===== src/rtl/fetch_unit_if.sv =====
// Instruction-memory bus between the fetch stage and instruction memory.
//
// Signals:
//   PC          - fetch address, driven by the fetch stage.
//   instruction - word returned combinationally by memory for PC.
//
// Modports:
//   master - the fetch stage (drives PC, receives instruction).
//   slave  - the instruction memory (receives PC, drives instruction).
interface fetch_unit_if;
  logic [31:0] PC;
  logic [31:0] instruction;

  modport master (output PC, input instruction);
  modport slave  (input PC, output instruction);
endinterface


===== src/rtl/fetch_unit.sv =====
// Instruction-fetch stage. It presents the program counter to instruction
// memory and captures the returned word into the IF/ID pipeline register.
// It handles sequential fetch, hazard stalls and branch/jump redirects.
// A misaligned redirect target halts fetch until the next reset.
//
// Parameters:
//   RESET_PC  - PC value loaded on reset.
//   NOP_INSTR - word placed in if_id_instr for every bubble.
//
// Ports:
//   SYS_clk          - clock; all state updates on the rising edge.
//   SYS_reset        - synchronous reset, active low.
//   stall            - hold the PC and the IF/ID register this cycle.
//   redirect_valid   - a branch or jump was taken; load redirect_pc.
//   redirect_pc      - redirect target (byte address).
//   imem             - instruction-memory bus (PC out, instruction in).
//   if_id_valid      - the IF/ID register holds a real instruction.
//   if_id_instr      - fetched instruction.
//   if_id_pc         - address of if_id_instr.
//   if_id_pc_plus4   - if_id_pc + 4.
//   fetch_fault      - sticky flag: a misaligned redirect was received.
//   fault_pc         - the offending redirect target.
//   perf_fetch_count - instructions loaded into IF/ID.
//   perf_stall_count - stalled RUN cycles.
//
// Optional feature: define FETCH_PERF_CNT_EN to build the two performance
// counters. Without it, both counter outputs are tied to 0.
module fetch_unit #(
  parameter logic [31:0] RESET_PC  = 32'h0000_0000,
  parameter logic [31:0] NOP_INSTR = 32'h0000_0013
) (
  input  logic               SYS_clk,
  input  logic               SYS_reset,
  input  logic               stall,
  input  logic               redirect_valid,
  input  logic [31:0]        redirect_pc,
  fetch_unit_if.master       imem,
  output logic               if_id_valid,
  output logic [31:0]        if_id_instr,
  output logic [31:0]        if_id_pc,
  output logic [31:0]        if_id_pc_plus4,
  output logic               fetch_fault,
  output logic [31:0]        fault_pc,
  output logic [31:0]        perf_fetch_count,
  output logic [31:0]        perf_stall_count
);

  typedef enum logic [1:0] {BOOT, RUN, HALT} state_t;

  state_t      state_q, state_d;
  logic [31:0] pc_q, pc_d;
  logic        valid_q, valid_d;
  logic [31:0] instr_q, instr_d;
  logic [31:0] ifpc_q, ifpc_d;
  logic [31:0] ifpc4_q, ifpc4_d;
  logic        fault_q, fault_d;
  logic [31:0] fault_pc_q, fault_pc_d;

  // One-cycle pulses that drive the performance counters.
  logic        fetch_evt;
  logic        stall_evt;

  // 32-bit add: wraps modulo 2^32 with no carry out.
  logic [31:0] pc_plus4;
  assign pc_plus4 = pc_q + 32'd4;

  always_comb begin
    // NOTE: every signal written here gets a default first, so no path
    // can leave it unassigned and infer a latch.
    state_d    = state_q;
    pc_d       = pc_q;
    valid_d    = valid_q;
    instr_d    = instr_q;
    ifpc_d     = ifpc_q;
    ifpc4_d    = ifpc4_q;
    fault_d    = fault_q;
    fault_pc_d = fault_pc_q;
    fetch_evt  = 1'b0;
    stall_evt  = 1'b0;

    unique case (state_q)
      // Gives instruction memory its post-reset load cycle. The PC is held
      // and IF/ID still holds the bubble loaded at reset.
      BOOT: state_d = RUN;

      RUN: begin
        if (redirect_valid) begin
          // A redirect overrides stall and always squashes the IF/ID entry.
          valid_d = 1'b0;
          instr_d = NOP_INSTR;
          if (redirect_pc[1:0] == 2'b00) begin
            pc_d = redirect_pc;
          end else begin
            fault_d    = 1'b1;
            fault_pc_d = redirect_pc;
            state_d    = HALT;
          end
        end else if (stall) begin
          stall_evt = 1'b1;
        end else begin
          instr_d   = imem.instruction;
          ifpc_d    = pc_q;
          ifpc4_d   = pc_plus4;
          valid_d   = 1'b1;
          pc_d      = pc_plus4;
          fetch_evt = 1'b1;
        end
      end

      // Only reset leaves HALT. The bubble loaded on the faulting edge stays.
      HALT: state_d = HALT;

      default: state_d = BOOT;
    endcase
  end

  always_ff @(posedge SYS_clk) begin
    if (!SYS_reset) begin
      state_q    <= BOOT;
      pc_q       <= RESET_PC;
      valid_q    <= 1'b0;
      instr_q    <= NOP_INSTR;
      ifpc_q     <= '0;
      ifpc4_q    <= '0;
      fault_q    <= 1'b0;
      fault_pc_q <= '0;
    end else begin
      // NOTE: state registers use non-blocking assignments, so every
      // register samples its pre-edge value on the same clock edge.
      state_q    <= state_d;
      pc_q       <= pc_d;
      valid_q    <= valid_d;
      instr_q    <= instr_d;
      ifpc_q     <= ifpc_d;
      ifpc4_q    <= ifpc4_d;
      fault_q    <= fault_d;
      fault_pc_q <= fault_pc_d;
    end
  end

`ifdef FETCH_PERF_CNT_EN
  logic [31:0] fetch_cnt_q, fetch_cnt_d;
  logic [31:0] stall_cnt_q, stall_cnt_d;

  always_comb begin
    fetch_cnt_d = fetch_cnt_q + {31'd0, fetch_evt};
    stall_cnt_d = stall_cnt_q + {31'd0, stall_evt};
  end

  always_ff @(posedge SYS_clk) begin
    if (!SYS_reset) begin
      fetch_cnt_q <= '0;
      stall_cnt_q <= '0;
    end else begin
      fetch_cnt_q <= fetch_cnt_d;
      stall_cnt_q <= stall_cnt_d;
    end
  end

  assign perf_fetch_count = fetch_cnt_q;
  assign perf_stall_count = stall_cnt_q;
`else
  logic unused_evt;
  assign unused_evt       = fetch_evt ^ stall_evt;
  assign perf_fetch_count = '0;
  assign perf_stall_count = '0;
`endif

  // PC comes straight from a register, so no input reaches it combinationally.
  assign imem.PC        = pc_q;
  assign if_id_valid    = valid_q;
  assign if_id_instr    = instr_q;
  assign if_id_pc       = ifpc_q;
  assign if_id_pc_plus4 = ifpc4_q;
  assign fetch_fault    = fault_q;
  assign fault_pc       = fault_pc_q;

endmodule


===== src/flat_wrapper.sv =====
// flat-port wrapper written by rule: the top's interface ports become plain ports
module fetch_unit_flat 
#(
  parameter logic [31:0] RESET_PC  = 32'h0000_0000,
  parameter logic [31:0] NOP_INSTR = 32'h0000_0013
)
  (SYS_clk, SYS_reset, stall, redirect_valid, redirect_pc, if_id_valid, if_id_instr, if_id_pc, if_id_pc_plus4, fetch_fault, fault_pc, perf_fetch_count, perf_stall_count, imem_PC, imem_instruction);
  fetch_unit_if imem_i ();
  input  logic SYS_clk;
  input  logic SYS_reset;
  input  logic stall;
  input  logic redirect_valid;
  input  logic [31:0] redirect_pc;
  output logic if_id_valid;
  output logic [31:0] if_id_instr;
  output logic [31:0] if_id_pc;
  output logic [31:0] if_id_pc_plus4;
  output logic fetch_fault;
  output logic [31:0] fault_pc;
  output logic [31:0] perf_fetch_count;
  output logic [31:0] perf_stall_count;
  output wire logic [$bits(imem_i.PC)-1:0] imem_PC;
  input wire logic [$bits(imem_i.instruction)-1:0] imem_instruction;
  assign imem_PC = imem_i.PC;
  assign imem_i.instruction = imem_instruction;
  fetch_unit #(.RESET_PC(RESET_PC), .NOP_INSTR(NOP_INSTR)) u_core (.SYS_clk(SYS_clk), .SYS_reset(SYS_reset), .stall(stall), .redirect_valid(redirect_valid), .redirect_pc(redirect_pc), .imem(imem_i), .if_id_valid(if_id_valid), .if_id_instr(if_id_instr), .if_id_pc(if_id_pc), .if_id_pc_plus4(if_id_pc_plus4), .fetch_fault(fetch_fault), .fault_pc(fault_pc), .perf_fetch_count(perf_fetch_count), .perf_stall_count(perf_stall_count));
endmodule

===== config.mk =====
export PLATFORM = ihp-sg13g2
export DESIGN_NAME = fetch_unit_flat
export DESIGN_NICKNAME = d
export VERILOG_FILES = /design/src/rtl/fetch_unit_if.sv /design/src/rtl/fetch_unit.sv /design/src/flat_wrapper.sv
export SDC_FILE = /design/constraint.sdc
export NUM_CORES = 1
export LEC_CHECK = 0
export ABC_AREA = 1
export BUFFER_PORTS_ARGS = -buffer_cell sg13g2_buf_2
export CAP_MARGIN = 20
export CORE_MARGIN = 20
export CORE_UTILIZATION = 55
export CTS_CLUSTER_DIAMETER = 40
export DETAILED_ROUTE_END_ITERATION = 7
export PLACE_DENSITY_LB_ADDON = 0.15
export SLEW_MARGIN = 0
export SYNTH_ARGS = -nofsm -noshare
export SYNTH_HDL_FRONTEND = slang
export SYNTH_SLANG_ARGS = --single-unit

===== constraint.sdc =====
create_clock -name SYS_clk -period 6.1 [get_ports SYS_clk]
set_input_delay 0.61 -clock SYS_clk [delete_from_list [all_inputs] [get_ports SYS_clk]]
set_output_delay 0.61 -clock SYS_clk [all_outputs]
set_load 0.05 [all_outputs]

==> out/summary.txt, run 1 <==
Status: finished, violations left
Violated checks: max-fanout violations
Hold-fix buffer count after cts: 0
Crit share post-route: 43.7%
Post-DR vias/cell: 5.14
Crit path top cell by count: nor3_2
Die Ht: 198 um
Fillers: 1110
Hold_ws: 0.286 ns
Data arrival, critical path: 2.90 ns
# clock sinks: 162
Leakage: 478 nW
Final setup viols: 0
Setup TNS: 0 ns
Max-fanout violation count: 1
Top cells by area, synth: dfrbpq_1 (58%), a21oi_1 (9.2%), o21ai_1 (7.6%)
Number of setup buffers added after CTS: 0
Xor/xnor share of the synthesized area: 1.80%
Final Skew: 0.0174 ns
# IOs: 294
Total power: 3.00 mW
# nets final: 1382
Synth top cells by count: dfrbpq_1 (162), a21oi_1 (139), buf_1 (122)
Crit-path max FO: 7
Root Driver: buf_8
Post-cts sizing count: 0
Area growth from synthesis to layout: 35.6%
Cell Area, Placed: 17100 sq um
IO Port Bufs: 229
R2R Path End: u_core.if_id_pc_plus4[31]
Post-synthesis mux area share: 0%
Initial DRC count: 415
Crit path from: u_core.imem.PC[2]
# diodes: 0
Most common cell in the netlist: dfrbpq_1
WP data required: 6.34 ns
Highest-delay cell along the critical path: nand4_1
DR pass1 iterations: 4
R2R Setup Slk: 3.44 ns
Sequential share of the synthesized area: 57.8%
Total number of yosys warnings: 1
Netlist cell types: 29
Clock latency at the later pin of the worst-skew pair: 0.38 ns
Antenna-violating nets left: 0
Tot GR Track Use: 11.3%
Critical Path Start Type: register
Max H-tree Level: 5
Tapcells: 0
Clock Path Buffers: 3
Core Box Area: 24400 sq um
Area leader, netlist: dfrbpq_1
WL/cell: 25.7 um
Synth top area share: 57.8%
Netlist area before placement: 13700 sq um
Main combinational cell family by area after synthesis: compound AO/OA/AOI/OAI gates
Area of the multi-input gates: 4290 sq um
Peak supply drop: 1390 uV
Reg-to-reg startpoint: u_core.imem.PC[2]
First-pass GRT wire length: 49900 um
Hold Crit Class: register to register
Commonest register cell after synthesis: dfrbpq_1
Power per cell area: 161 nW/um^2
Pin count of the biggest net entering global routing: 17
Tmin final: 2.66 ns
Initial Utilization: 56.3%
Setup crit end kind: register
CTS tree: built
Row cnt: 41
Share of layout cells above drive strength 1: 21.9%
Reg area: 7940 sq um
Critical-path cell list: nand2_2 -> nor3_2 -> nand4_1 -> nor3_2 -> nand4_1 -> nor3_2 -> nand3_1 -> nor3_2 -> nand2_1 -> nand2_1 -> a21oi_1 -> a21oi_1 -> nor2_2
Synth Register Bits: 162
Simple-gate share of the synthesized area: 8.14%
Via count: 6754
DR DRC count: 0
R2r worst-path depth: 13
Post-synthesis cell count: 855
CP max stage delay: 0.33 ns
Final Cell Area: 18600 sq um
FMAX: 375 MHz
Worst Max-Slew Pin Slew: 0.328 ns
CTS buffer count: 49
Slew Limit Fails: 0
Gpl congestion: 0.629
Clk slew on worst S/H paths: 0.03 ns
MaxCap Viol Count: 0
Critical path class: register to register
Compound-cell area share of the yosys netlist: 21.3%
Full die area: 39200 sq um
Final wirelength: 33700 um
Global route overflow: 0
Post-DP HPWL: 27000 um
Rel. slew slack: 86.9%
Setup crit end: u_core.if_id_pc_plus4[31]
Number of global-route vias before repair: 6922
Final Hold Viols: 0
RSZ-0062 raised after global routing: false
Width of the chip: 198 um
Mapped Avg Cell Area: 16.1 sq um
Number of antenna violations at the first check in global routing: 0
## cells in the final DEF (no fill, tap or decap)
cell type,n
buf_2,229
dfrbpq_1,162
tiehi,162
a21oi_1,139
o21ai_1,115
inv_1,104
buf_1,79
tielo,64
nor2_1,52
nand2_1,48
buf_8,33
a22oi_1,29
xnor2_1,16
buf_16,16
a21o_1,15
nor3_1,8
nand3_1,8
and2_1,8
a221oi_1,7
nor3_2,4
nand2b_1,3
nor2b_1,3
inv_2,2
nand4_1,2
inv_4,1
nand2_2,1
nor4_1,1
xor2_1,1
a21oi_2,1
nor2_2,1
## worst min path at each step
stage / start / to / slack (ns) / cells past startpoint
floorplan: u_core.state_q[0] / u_core.state_q[0] / 0.25 / 1
global placement: u_core.state_q[0] / u_core.state_q[0] / 0.26 / 1
detailed placement: u_core.fault_pc[16] / u_core.fault_pc[16] / 0.28 / 2
CTS: u_core.state_q[0] / u_core.state_q[0] / 0.28 / 1
global route: u_core.fault_pc[27] / u_core.fault_pc[27] / 0.30 / 2
finish: u_core.fault_pc[27] / u_core.fault_pc[27] / 0.29 / 2
## power breakdown
part           internal, mW  switching, mW  total (mW)
combinational        0.0800          0.256       0.336
sequential             1.52         0.0255        1.54
clock                 0.778          0.349        1.13
## final cells by class
class,instances,area share [%]
clock inverters,2,0.0585
inverters,105,3.12
multi-input cells,462,23.1
repair buffers,308,14.2
tie cells,226,8.81
flip-flops and latches,162,42.6
clock buffers,49,8.08
## flip-flops by register name, summed over array words and instances, names as in the netlist
register and count:
u_core.if_id_valid 1, u_core.fetch_fault 1, u_core.fault_pc 32, u_core.if_id_instr 32, u_core.if_id_pc 32, u_core.if_id_pc_plus4 30
u_core.state_q 2, u_core.imem.PC 32
## cell families (layout without fill, tap and decap cells)
logic type,after synthesis,in the layout
AOI/OAI and AO/OA,306,306
xor gates and xnor gates,17,17
buffers and inverters,229,464
DFF,162,162
other,2,226
and+or+nand+nor,139,139
## per-stage QoR
step                setup slack [ns]  std cells  utilization [%]
floorplan                       3.92       1079                -
global placement                3.52       1263             70.1
detailed placement              3.48       1263             70.1
CTS                             3.44       1314             76.3
global route                    3.14       1314             76.3
finish                          3.44       1314             76.3
## metal layers
metal	global-route usage [%]	wire length, um
Metal3	17.5	14800
Metal5	0	0
Metal4	0	917
Metal2	29.0	18000
## critical path: cells and delay by family (launching register included)
kind | cells | cell delay, ns
compound gates | 2 | 0.17
flops | 1 | 0.27
simple gates | 11 | 2.10
Power figures use the tool's default switching activity.
==> inputs of run 2 (changes only) <==
Settings changed: CORE_UTILIZATION 55 to 46.
Clock period 6.1 ns to 2.31 ns, I/O delays scaled along.
==> run 2 against run 1 <==
  * Highest routed layer unchanged
  * Critical path type unchanged
  * Worst setup slack worse by 3.3 ns
  * The flow still finishes with violations (max-fanout violations)
  * Total power grew to 2.6 times the previous value
  * Largest power group unchanged
  * Sequential cell count stayed put
==> out/summary.txt, run 2 (synthesis results as in run 1) <==
# IOs: 294
Final Cell Area: 18800 sq um
Critical Path Start Type: register
Root Driver: buf_8
Gpl congestion: 0.582
Final Skew: 0.00623 ns
Reg-to-reg startpoint: u_core.imem.PC[3]
Leakage: 722 nW
Core Box Area: 28700 sq um
Data arrival, critical path: 2.41 ns
Clock Path Buffers: 3
Status: finished, violations left
# nets final: 1403
Row cnt: 44
Violated checks: max-fanout violations
Critical path class: register to register
Commonest non-fill, non-tap cell in the layout: buf_2
Hold-fix buffer count after cts: 0
Die Ht: 213 um
Setup crit end kind: register
Pin count of the biggest net entering global routing: 17
First-pass GRT wire length: 49200 um
R2R Setup Slk: 0.14 ns
Crit path from: u_core.imem.PC[3]
Hold Path Sink: u_core.if_id_instr[7]
Via count: 6715
FMAX: 462 MHz
DR pass1 iterations: 4
Post-DR vias/cell: 5.03
Number of global-route vias before repair: 6967
Number of antenna violations at the first check in global routing: 0
Tapcells: 0
Setup TNS: 0 ns
Slew Limit Fails: 0
Power per cell area: 421 nW/um^2
Peak supply drop: 5550 uV
R2r worst-path depth: 15
Hold Path Depth: 3
Clock latency at the later pin of the worst-skew pair: 0.37 ns
MaxCap Viol Count: 0
Final wirelength: 33700 um
Hold Crit Class: primary input to register
Commonest cells after routing, fill and taps aside: buf_2 (239), tiehi (162), dfrbpq_1 (161)
Cell Area, Placed: 17200 sq um
Crit share post-route: 93.8%
Final Hold Viols: 0
Share of layout cells above drive strength 1: 22.5%
Full die area: 45300 sq um
Final setup viols: 0
Hold Crit Start: imem_instruction[7]
IO Port Bufs: 229
DR DRC count: 0
Initial Utilization: 47.9%
Initial DRC count: 229
CTS tree: built
Max H-tree Level: 5
Global route overflow: 0
# diodes: 0
Final core occ: 65.6%
Clk slew on worst S/H paths: 0.03 ns
Tot GR Track Use: 9.68%
# clock sinks: 162
Area growth from synthesis to layout: 37.0%
CTS buffer count: 49
Rel. slew slack: 91.0%
Width of the chip: 213 um
Max-fanout violation count: 1
Post-DP HPWL: 27600 um
Worst Max-Slew Pin Slew: 0.225 ns
Antenna-violating nets left: 0
WP data required: 2.55 ns
R2R Path End: u_core.if_id_pc_plus4[31]
Tmin final: 2.17 ns
Crit-path max FO: 7
WL/cell: 25.2 um
[run 2: cell types whose count changed in the layout (fill, tap and decap cells not counted)]
| cell | delta |
|---|---|
| nor2_2 | +1 |
| buf_1 | +10 |
| nor2_1 | -1 |
| buf_2 | +10 |
| dfrbpq_2 | +1 |
| dfrbpq_1 | -1 |
| buf_8 | +1 |
[run 2: area by class of cell]
| type | instances | area (sq um) |
|---|---|---|
| clock buffers | 49 | 1500 |
| fillers | 1489 | 9850 |
| inverters | 105 | 581 |
| flip-flops and latches | 162 | 7940 |
| repair buffers | 329 | 2840 |
| tie cells | 226 | 1640 |
| multi-input cells | 462 | 4290 |
| clock inverters | 2 | 10.9 |
[run 2: what timing repair did]
| action | CTS | global route |
|---|---|---|
| setup buffers | 2 | 7 |
| resized for setup | 0 | 2 |
| setup endpoints to repair | 6 | 14 |
| pin swaps | 2 | 6 |
[run 2: where the power goes]
group / switching [mW] / total, mW / internal (mW)
Sequential: 0.0639 / 4.07 / 4.00
Combinational: 0.673 / 0.890 / 0.216
Clock: 0.909 / 2.96 / 2.05
Total: 1.65 / 7.92 / 6.27
[run 2: worst max-delay path: stages (launching register included)]
cell and delay (ns):
dfrbpq_1 0.23, nand2_2 0.10, nor3_2 0.15, nand4_1 0.20
nor3_2 0.18, nand4_1 0.15, buf_2 0.13, nor3_2 0.18
nand3_1 0.18, nor3_2 0.14, buf_8 0.11, nand2_1 0.05
nand2_1 0.05, a21oi_1 0.06, a21oi_1 0.09, nor2_2 0.04
[run 2: worst max path at each step]
| stage | to | slack, ns | depth (start not counted) |
|---|---|---|---|
| 3_3_place_gp | u_core.if_id_pc_plus4[31] | 0.05 | 12 |
| 5_1_grt | u_core.if_id_pc_plus4[31] | -0.05 | 14 |
| 4_1_cts | u_core.if_id_pc_plus4[31] | 0.11 | 14 |
| 6_report | u_core.if_id_pc_plus4[31] | 0.14 | 15 |
| 2_1_floorplan | u_core.if_id_pc_plus4[31] | 0.13 | 12 |
| 3_5_place_dp | u_core.if_id_pc_plus4[31] | -0.07 | 13 |
[run 2: through the flow]
| step | setup WS (ns) | instances | hold WS, ns | total power [mW] |
|---|---|---|---|---|
| final | 0.144 | 1335 | 0.0530 | 7.92 |
| after global routing | -0.0487 | 1335 | 0.0321 | 8.17 |
| after CTS | 0.108 | 1328 | 0.0253 | 7.96 |
| after detailed placement | -0.0662 | 1275 | 0.269 | 4.98 |
| after global placement | 0.0460 | 1274 | 0.264 | 4.97 |
| after floorplan | 0.130 | 1079 | 0.251 | 4.71 |
[run 2: per-layer routing]
metal,wire length [um],vias up,track usage (%)
Metal1,-,3636,-
Metal2,17600,2979,23.6
Metal3,15300,100,15.7
Metal4,785,0,0.216
Metal5,0,-,0
